<file path="src/rtl/fetch_sequencer.sv">
// fetch_sequencer
//   Reader side of the instruction memory. Owns the program counter, captures
//   each 16-bit instruction into an instruction register (IR), resolves the
//   control-flow opcodes (jump, conditional jump, halt) itself and hands every
//   other opcode to the datapath over a valid/ready handshake.
//
// Ports
//   clk          system clock
//   reset        synchronous, active-high reset
//   start        begins execution at PC=0 from IDLE or HALTED
//   address      PC presented to the instruction memory (0 while IDLE)
//   instruction  combinational memory read data for address
//   regReadAddr  register-file read select (IR[7:4])
//   condValue    register-file read data for regReadAddr
//   opcode, destReg, src1Reg, src2Reg, immediate   decoded IR fields
//   execValid    data instruction presented to the datapath
//   execReady    datapath has completed the presented instruction
//   running      high in FETCH or EXEC
//   halted       high in HALTED
//   fault        sticky out-of-range PC (or watchdog expiry)
//
// Build option
//   FETCH_WATCHDOG_EN  when defined, a retirement budget of WATCHDOG_LIMIT
//                      instructions is enforced; once spent, the next EXEC
//                      exit halts with fault=1.
//
// state  | meaning
// -------+------------------------------------------------------------
// IDLE   | out of reset, waiting for start, address forced to 0
// FETCH  | one cycle: IR <= instruction at PC
// EXEC   | resolve control op, or hold execValid until execReady
// HALTED | halt opcode, PC fault or watchdog; wait for start

module fetch_sequencer #(
  parameter int PROG_DEPTH     = 128,
  parameter int WATCHDOG_LIMIT = 1000
) (
  input  logic        clk,
  input  logic        reset,
  input  logic        start,
  output logic [7:0]  address,
  input  logic [15:0] instruction,
  output logic [3:0]  regReadAddr,
  input  logic [7:0]  condValue,
  output logic [3:0]  opcode,
  output logic [3:0]  destReg,
  output logic [3:0]  src1Reg,
  output logic [3:0]  src2Reg,
  output logic [7:0]  immediate,
  output logic        execValid,
  input  logic        execReady,
  output logic        running,
  output logic        halted,
  output logic        fault
);

  typedef enum logic [1:0] {
    IDLE   = 2'd0,
    FETCH  = 2'd1,
    EXEC   = 2'd2,
    HALTED = 2'd3
  } state_t;

  localparam logic [3:0] OP_JUMP  = 4'b0010;
  localparam logic [3:0] OP_CJUMP = 4'b1100;
  localparam logic [3:0] OP_HALT  = 4'b1110;
  // 9 bits so that a depth of 256 (whole address space) is still representable.
  localparam logic [8:0] DEPTH    = 9'(PROG_DEPTH);

  state_t      state;
  logic [7:0]  pc;
  logic [15:0] ir;
  logic [7:0]  pcNext;
  logic        targetFault;
  logic        irIsControl;
  logic        execExit;
  logic        wdExpired;

  // Jump with destReg!=0 is a register copy and goes to the datapath.
  function automatic logic isControl(input logic [15:0] insn);
    return (insn[15:12] == OP_HALT) || (insn[15:12] == OP_CJUMP) ||
           ((insn[15:12] == OP_JUMP) && (insn[11:8] == 4'd0));
  endfunction

  assign opcode      = ir[15:12];
  assign destReg     = ir[11:8];
  assign src1Reg     = ir[7:4];
  assign src2Reg     = ir[3:0];
  assign immediate   = ir[7:0];
  assign regReadAddr = ir[7:4];
  // PC is only ever 0 while IDLE, so it can drive the memory directly.
  assign address     = pc;

  assign irIsControl = isControl(ir);
  // execReady only matters while a data instruction is being presented.
  assign execExit    = (state == EXEC) && (irIsControl || execReady);

  // 8-bit adds wrap modulo 256; adding the raw byte equals adding its sign extension.
  always_comb begin
    pcNext = pc + 8'd1;
    if ((opcode == OP_JUMP) && (destReg == 4'd0)) begin
      pcNext = pc + 8'd1 + ir[7:0];
    end else if ((opcode == OP_CJUMP) && (condValue != 8'd0)) begin
      pcNext = pc + 8'd1 + {{4{ir[3]}}, ir[3:0]};
    end
  end

  assign targetFault = ({1'b0, pcNext} >= DEPTH);

`ifdef FETCH_WATCHDOG_EN
  // Remaining retirement budget; counts down from WATCHDOG_LIMIT.
  logic [15:0] wdBudget;
  assign wdExpired = (wdBudget == 16'd0);
`else
  assign wdExpired = 1'b0;
`endif

  always_ff @(posedge clk) begin
    if (reset) begin
      state     <= IDLE;
      pc        <= 8'd0;
      ir        <= 16'd0;
      execValid <= 1'b0;
      running   <= 1'b0;
      halted    <= 1'b0;
      fault     <= 1'b0;
`ifdef FETCH_WATCHDOG_EN
      wdBudget  <= 16'(WATCHDOG_LIMIT);
`endif
    end else begin
      case (state)
        IDLE: begin
          if (start) begin
            state   <= FETCH;
            pc      <= 8'd0;
            running <= 1'b1;
`ifdef FETCH_WATCHDOG_EN
            wdBudget <= 16'(WATCHDOG_LIMIT);
`endif
          end
        end

        FETCH: begin
          ir        <= instruction;
          // Decode the incoming word so execValid is registered on EXEC entry.
          execValid <= !isControl(instruction);
          state     <= EXEC;
        end

        EXEC: begin
          if (execExit) begin
            execValid <= 1'b0;
            if (opcode == OP_HALT) begin
              state   <= HALTED;
              running <= 1'b0;
              halted  <= 1'b1;
            end else if (wdExpired || targetFault) begin
              state   <= HALTED;
              running <= 1'b0;
              halted  <= 1'b1;
              fault   <= 1'b1;
            end else begin
              pc    <= pcNext;
              state <= FETCH;
`ifdef FETCH_WATCHDOG_EN
              wdBudget <= wdBudget - 16'd1;
`endif
            end
          end
        end

        HALTED: begin
          if (start) begin
            state   <= FETCH;
            pc      <= 8'd0;
            fault   <= 1'b0;
            halted  <= 1'b0;
            running <= 1'b1;
`ifdef FETCH_WATCHDOG_EN
            wdBudget <= 16'(WATCHDOG_LIMIT);
`endif
          end
        end

        default: begin
          state <= IDLE;
        end
      endcase
    end
  end

endmodule

</file>
<file path="config.mk">
export PLATFORM = ihp-sg13g2
export DESIGN_NAME = fetch_sequencer
export DESIGN_NICKNAME = d
export VERILOG_FILES = /design/src/rtl/fetch_sequencer.sv
export SDC_FILE = /design/constraint.sdc
export NUM_CORES = 1
export LEC_CHECK = 0
export ABC_AREA = 0
export BUFFER_PORTS_ARGS = -buffer_cell sg13g2_buf_4
export CAP_MARGIN = 20
export CORE_MARGIN = 25
export CORE_UTILIZATION = 56
export CTS_BUF_LIST = sg13g2_buf_8
export DETAILED_ROUTE_END_ITERATION = 10
export PLACE_DENSITY = 0.84
export SETUP_SLACK_MARGIN = 0.1
export SYNTH_ARGS = -nofsm -noshare
export SYNTH_HDL_FRONTEND = slang
export SYNTH_SLANG_ARGS = --single-unit
</file>
<file path="constraint.sdc">
create_clock -name clk -period 2.5 [get_ports clk]
set_input_delay 0.25 -clock clk [delete_from_list [all_inputs] [get_ports clk]]
set_output_delay 0.25 -clock clk [all_outputs]
set_load 0.01 [all_outputs]
</file>
# After elaboration in Yosys (flattened, before gate mapping)
# Cells that the tools add are included.
# totals
reg_bits,30
in_bits,28
# classes
addsub,3
order_cmp,1
n_eq_ne,16
mux,27
reduce_logical,24
# ops
cell,n
8-bit two-way mux,6
8-bit adder,2
4-bit == test (second input constant),4
8-bit case mux with 2 select lines,1
1-bit two-way mux,11
2-bit != test (second input constant),5
5-bit AND reduction,2
8-bit by 1-bit adder with 8-bit output (second input constant),1
4-bit by 2-bit == test with 1-bit output (second input constant),2
8-bit >= comparator (second input constant),1
4-bit zero test,2
2-bit two-way mux,4
1-bit case mux with 2 select lines,4
4-bit AND reduction,2
8-bit nonzero test,1
2-bit case mux with 3 select lines,1
2-bit nonzero test,3
1-bit logical OR,5
2-bit == test (second input constant),2
1-bit logical AND,4
2-bit AND reduction,2
3-bit by 2-bit != test with 1-bit output (second input constant),1
2-bit by 1-bit == test with 1-bit output (second input constant),1
2-bit zero test,1
3 further kinds,3

# Depth between registers and ports, before layout
# Gate-level depths: netlist of the first run.
# logic_depth
word_depth,9
ltp_mapped,11
ltp_nobuf,9

# Worst setup path after synthesis of the first run
# No wires, ideal clock.
# synth_path
path_kind,reg2reg
from,register pc[0] (netlist: address[0])
to,register pc[4] (netlist: address[4])
setup_ns,0.122
t_arrival_ns,1.905
t_required_ns,2.378
path_slack_ns,0.472
path_stages_with_launch,11
n_path_buf,1
period_less_slack_ns,2.028
path_cell_list,dfrbpq_1 -> buf_8 -> o21ai_1 -> a221oi_1 -> a221oi_1 -> nor4_2 -> a21oi_2 -> nor4_2 -> mux2_2 -> a21oi_2 -> mux2_1
# synth_between
elab_chain_cells,8
# synth_rtl
element,line,rtl
start: declaration,71,logic [7:0] pc;
start signal: assignment,163,pc <= pcNext;
8-bit by 1-bit adder with 8-bit output (*),"100, 102, 104",
8-bit adder,104,"pcNext = pc + 8'd1 + {{4{ir[3]}}, ir[3:0]};"
8-bit two-way mux,103,end else if ((opcode == OP_CJUMP) && (condValue != 8'd0)) begin
8-bit two-way mux (*),101,if ((opcode == OP_JUMP) && (destReg == 4'd0)) begin
"parallel branches: the longest is 4 deep, another holds 8-bit >= comparator",n/a,
# Mark *: on every way between the ends. The select of a mux whose other input is x is not followed.
# A chain may end at the register's enable or synchronous reset.

# Final worst setup path of the first run
# layout_path
from,register ir[0]
to,register pc[4] (netlist: address[4])
# layout_between
elab_chain_cells,7
# layout_rtl
element,line,rtl
start: declaration,72,logic [15:0] ir;
start signal: assignment,144,ir <= instruction;
8-bit adder,104,
8-bit two-way mux,103,
8-bit two-way mux (*),101,
"parallel branches: the longest is 4 deep, another holds 8-bit >= comparator",n/a,
# Marks and branches as above.

==> flow_summary.yaml, run 1 <==
global_route:
  antenna_found_initial: 0
  grt_pass1_vias: 2527
  overflow: 0
  grt_pass1_wl_um: 16300
  grt_max_degree: 9
  grt_usage: 0.0799
setup_path:
  timing.rr.end: "address[4]"
  critPathMaxFanout: 7
  cp.required_ps: 2550
  cp_cell_sequence: "o21ai_1, a221oi_1, a221oi_1, nor4_2, buf_2, and3_1, nor4_2, mux2_2, a21oi_2, mux2_1"
  crit_path_max_incr_delay_ps: 290
  cp-startpoint: "ir[0]"
  crit_type: "flop to flop"
  setup.worst_path.end: "address[4]"
  r2r_slack_ps: 310
  r2r-start: "ir[0]"
  worst-r2r-cell-count: 10
  crit_slowest_cell: "mux2_2"
  end_kind: "flop"
  arrival_ps: 2240
  start_kind: "flop"
cts:
  clkSlewWorstSetupHoldPaths_ps: 30
  cts_tree: "done"
  cts_resized: 0
  cts_setup_buffers: 0
  h-tree-depth: 3
  cts-root-buf: "buf_8"
  cts_buffers: 9
  cts_sinks: 30
  cts_hold_buf: 0
  clkLatencyLatePin_ps: 170
  cts_buffer_depth: 2
yosys:
  synthMuxAreaShare: 0.0181
  synthTopCellsByArea: "dfrbpq_1, nand2_1, a21oi_1, o21ai_1, buf_1"
  synth_xor_area_frac: 0.0415
  ys_warn_count: 1
  synth-main-ff-cell: "dfrbpq_1"
  synth-simple-area-share: 0.325
  synth_seq_cells: 30
  synth.largest_area_cell: "dfrbpq_1"
  synth_cell_types: 34
  synth_seq_area_share: 0.350
  syn_area_per_cell_um2: 13.1
  synth_compound_area_frac: 0.186
  synth_comb_area_leader: "simple AND/OR/NAND/NOR gates"
  yosysTopAreaCellShare: 0.350
  synth.cell_area_um2: 4200
  synthCells: 320
detailed_routing:
  metal3_length_um: 4600
  metal2_length_um: 5410
  routed_via_density: 6.00
  routedWlPerCell_um: 24.9
  dr.pass1.iters: 4
  drt-total-wl_um: 10600
  metal4_length_um: 544
  drc: 0
  ant_nets: 0
  dr_total_vias: 2544
  drtIter0Drc: 216
min_path:
  hold_path_class: "input port to flop"
timing:
  timing.fmax_mhz: 457
  setup_violations: 0
  final_max_slew_viol_count: 0
  hold_viol: 0
  grt_setup_unrepaired: "no"
  slew_headroom: 0.851
  drv_fanout: 0
  finalCritPeriodShare: 0.875
  max_slew.worst_pin.slew_ps: 374
  period_needed_ps: 2190
  setup_tns_ps: 0
  skew_ps: 2.84
power_and_ir_drop:
  irDropWorstVdd_v: 0.00336
  powerDensity_nw_per_um2: 235
  p_leak_nw: 139
finish:
  n_antenna_cell: 0
  layout_common_cells: "buf_4, nand2_1, a21oi_1, dfrbpq_1, tiehi"
  layout_commonest_cell: "buf_4"
  final_nets: 452
  drive_above_1_share: 0.205
  fillers: 322
  syn2layout_area_growth_pct: 32.1
  final_cells: 424
floorplan:
  chipWidth_um: 137
  die-area_um2: 18700
  initial_core_util: 0.588
  nWellTaps: 0
  core-area_um2: 7150
  die_y_um: 137
  rows: 22
  ios: 68
placement:
  placed_cells: 411
  place_congestion: 0.539
  io_buffers: 67
  hpwl_um: 8500
flow_run:
  max_cap_violations: 0
status:
  status: "completed"
==> power by group <==
| part | switching [mW] | internal [mW] | total [mW] |
|---|---|---|---|
| sequential | 0.0189 | 0.686 | 0.705 |
| clock | 0.144 | 0.266 | 0.410 |
| combinational | 0.102 | 0.0907 | 0.192 |
==> worst min path at each step <==
stage	from	to	depth (start not counted)
CTS	instruction[2]	ir[2]	3
global placement	fault	fault	2
finish	instruction[3]	ir[3]	3
detailed placement	fault	fault	2
floorplan	fault	fault	2
global route	instruction[1]	ir[1]	3
==> sequential cells by signal, summed over array words and instances (netlist names) <==
| register | count |
|---|---|
| state | 2 |
| running | 1 |
| ir | 16 |
| fault | 1 |
| execValid | 1 |
| halted | 1 |
| address | 8 |
==> per-stage QoR <==
stage / utilization / total power [mW] / worst slack [ps] / instance area (µm²) / hold WS [ps]
after floorplan: - / 0.807 / 472 / 4410 / 292
after global placement: 0.744 / 0.896 / 374 / 5310 / 281
after detailed placement: 0.744 / 0.899 / 271 / 5310 / 302
after CTS: 0.775 / 1.31 / 251 / 5540 / 246
after global routing: 0.777 / 1.35 / 124 / 5550 / 237
final: 0.777 / 1.31 / 311 / 5550 / 254
==> cells in the mapped netlist (2+ instances only) <==
master,count
a21o_1,3
mux2_2,2
nor4_1,5
buf_4,3
a21oi_2,2
nand2b_1,8
mux2_1,2
or2_1,2
nand3_1,11
nor2_1,20
o21ai_1,20
and3_1,5
or4_2,2
dfrbpq_1,30
and2_1,9
xnor2_1,10
a21oi_1,35
inv_1,16
nor3_1,12
a221oi_1,11
nand3b_1,4
nand4_1,5
or4_1,3
nand2_1,57
nor2b_1,5
buf_1,24
nor4_2,2
xor2_1,2
a22oi_1,5
==> cell families after synthesis <==
kind of cell / Yosys count
other: 1
AOI/OAI and AO/OA: 76
buffers and inverters: 44
muxes: 4
DFF: 30
xor gates and xnor gates: 12
and+or+nand+nor: 153
==> worst max-delay path: cells and delay by family (launching register included) <==
family | cells | cell delay [ps]
AO/OA/AOI/OAI | 4 | 850
multiplexers | 2 | 480
AND/OR/NAND/NOR | 3 | 410
flip-flops | 1 | 220
buffers and inverters | 1 | 110
==> metal layers <==
layer	global-route usage	up-vias	share of wire
Metal1	-	1305	-
Metal4	0.00151	0	0.052
Metal3	0.127	115	0.44
Metal2	0.200	1124	0.51
Metal5	0	-	0
==> area by class of cell <==
cell class              instances  area (µm²)  share of cell area
repair buffers                 92        1160               0.208
clock buffers                   9         212              0.0382
multi-input cells             245        2400               0.432
inverters                      16        87.1              0.0157
clock inverters                 2        10.9             0.00196
flip-flops and latches         30        1470               0.265
tie cells                      30         218              0.0392
No activity file was read; power rests on OpenSTA's default activity.
==> run 2: changes to the inputs <==
Settings changed: CORE_MARGIN 25 to 22, MAX_ROUTING_LAYER from default to Metal4, SLEW_MARGIN from default to 20.
==> flow_summary.yaml, run 2 (synthesized netlist as in run 1, its figures left out) <==
cts:
  clkSlewWorstSetupHoldPaths_ps: 30
  h-tree-depth: 3
  cts_resized: 0
  cts-root-buf: "buf_8"
  clkLatencyLatePin_ps: 170
  cts_hold_buf: 0
  cts_sinks: 30
  cts_setup_buffers: 0
  cts_buffers: 9
  cts_buffer_depth: 2
  cts_tree: "done"
setup_path:
  r2r-start: "address[0]"
  r2r_slack_ps: 240
  crit_type: "flop to flop"
  end_kind: "flop"
  crit_slowest_cell: "a221oi_1"
  arrival_ps: 2310
  start_kind: "flop"
  cp.required_ps: 2540
  crit_family: "compound AO/OA/AOI/OAI gates"
  setup.worst_path.end: "address[4]"
  crit_path_max_incr_delay_ps: 290
  cp_cell_sequence: "o21ai_1, a221oi_1, a221oi_1, nor4_2, a21oi_2, nor4_2, mux2_2, a21oi_2, mux2_1"
  timing.rr.end: "address[4]"
  worst-r2r-cell-count: 9
  crit_buf_inv: 0
  critPathMaxFanout: 7
  path_depth: 9
  cp-startpoint: "address[0]"
global_route:
  grtUsagemetal3: 0.128
  top_usage_layer: "Metal2"
  antenna_found_initial: 0
  grt_pass1_vias: 2496
  overflow: 0
  use_metal4: 0
  grt_pass1_wl_um: 16600
  grt_usage: 0.119
  grt.metal2_usage: 0.226
  grt_max_degree: 9
detailed_routing:
  drc: 0
  drt-total-wl_um: 10800
  routed_via_density: 6.20
  drtIter0Drc: 257
  dr.pass1.iters: 5
  routedWlPerCell_um: 25.6
  ant_nets: 0
  dr_total_vias: 2624
finish:
  layout_common_cells: "buf_4, nand2_1, a21oi_1, dfrbpq_1, tiehi"
  drive_above_1_share: 0.201
  final_area_um2: 5540
  regMostFlops: "ir"
  syn2layout_area_growth_pct: 31.9
  largest_reg_flops: 16
  final_nets: 451
  n_antenna_cell: 0
  layout_commonest_cell: "buf_4"
timing:
  hold_viol: 0
  finalCritPeriodShare: 0.905
  setup_violations: 0
  timing.fmax_mhz: 442
  period_needed_ps: 2260
  final_max_slew_viol_count: 0
  skew_ps: 3.08
  grt_setup_unrepaired: "no"
  drv_fanout: 0
  setup_tns_ps: 0
  slew_headroom: 0.860
  max_slew.worst_pin.slew_ps: 350
floorplan:
  chipWidth_um: 131
  die_y_um: 131
  die-area_um2: 17100
  initial_core_util: 0.585
  nWellTaps: 0
  core-area_um2: 7190
  ios: 68
  rows: 22
placement:
  io_buffers: 67
  dpl_cell_area_um2: 5300
  place_congestion: 0.702
  hpwl_um: 8750
power_and_ir_drop:
  p_leak_nw: 140
  irDropWorstVdd_v: 0.00276
  powerDensity_nw_per_um2: 236
flow_run:
  max_cap_violations: 0
status:
  status: "completed"
min_path:
  hold_path_class: "input port to flop"
## run 2: how the worst min path moves through the flow
stage,start,end,depth (start not counted)
after global routing,reset,ir[1],2
after CTS,reset,ir[1],2
after detailed placement,address[7],address[7],2
final,reset,ir[1],2
after global placement,state[0],execValid,2
after floorplan,fault,fault,2
## run 2: per-layer routing
metal / routed length [µm] / share of wire
Metal2: 5610 / 0.52
Metal3: 4660 / 0.43
Metal4: 572 / 0.053
Metal5: 0 / 0
## run 2: cell type report
class,count,area (µm²)
Multi-Input combinational cell,245,2400
Fill cell,343,1640
Sequential cell,30,1470
Timing Repair Buffer,91,1150
Tie cell,30,218
Clock buffer,9,212
Inverter,16,87.1
Clock inverter,2,10.9
## run 2: worst reg2reg max path, delay by kind of cell, from the launching register on
kind	cells	stage delay [ps]
AOI/OAI and AO/OA	5	960
muxes	2	490
and+or+nand+nor	2	450
DFF	1	250
## run 2: where the power goes
part           total [mW]  internal [mW]  switching [mW]
Clock               0.408          0.266           0.142
Combinational       0.194         0.0907           0.103
Sequential          0.706          0.686          0.0198
Total                1.31           1.04           0.265
## run 2: per-stage QoR
step / worst slack, ps / hold WS (ps) / cells / utilization / power [mW]
final: 237 / 241 / 423 / 0.771 / 1.31
after global routing: 98.0 / 237 / 423 / 0.771 / 1.35
after CTS: 222 / 235 / 421 / 0.769 / 1.31
after detailed placement: 243 / 301 / 410 / 0.738 / 0.902
after global placement: 351 / 284 / 410 / 0.738 / 0.896
after floorplan: 472 / 292 / 349 / - / 0.807
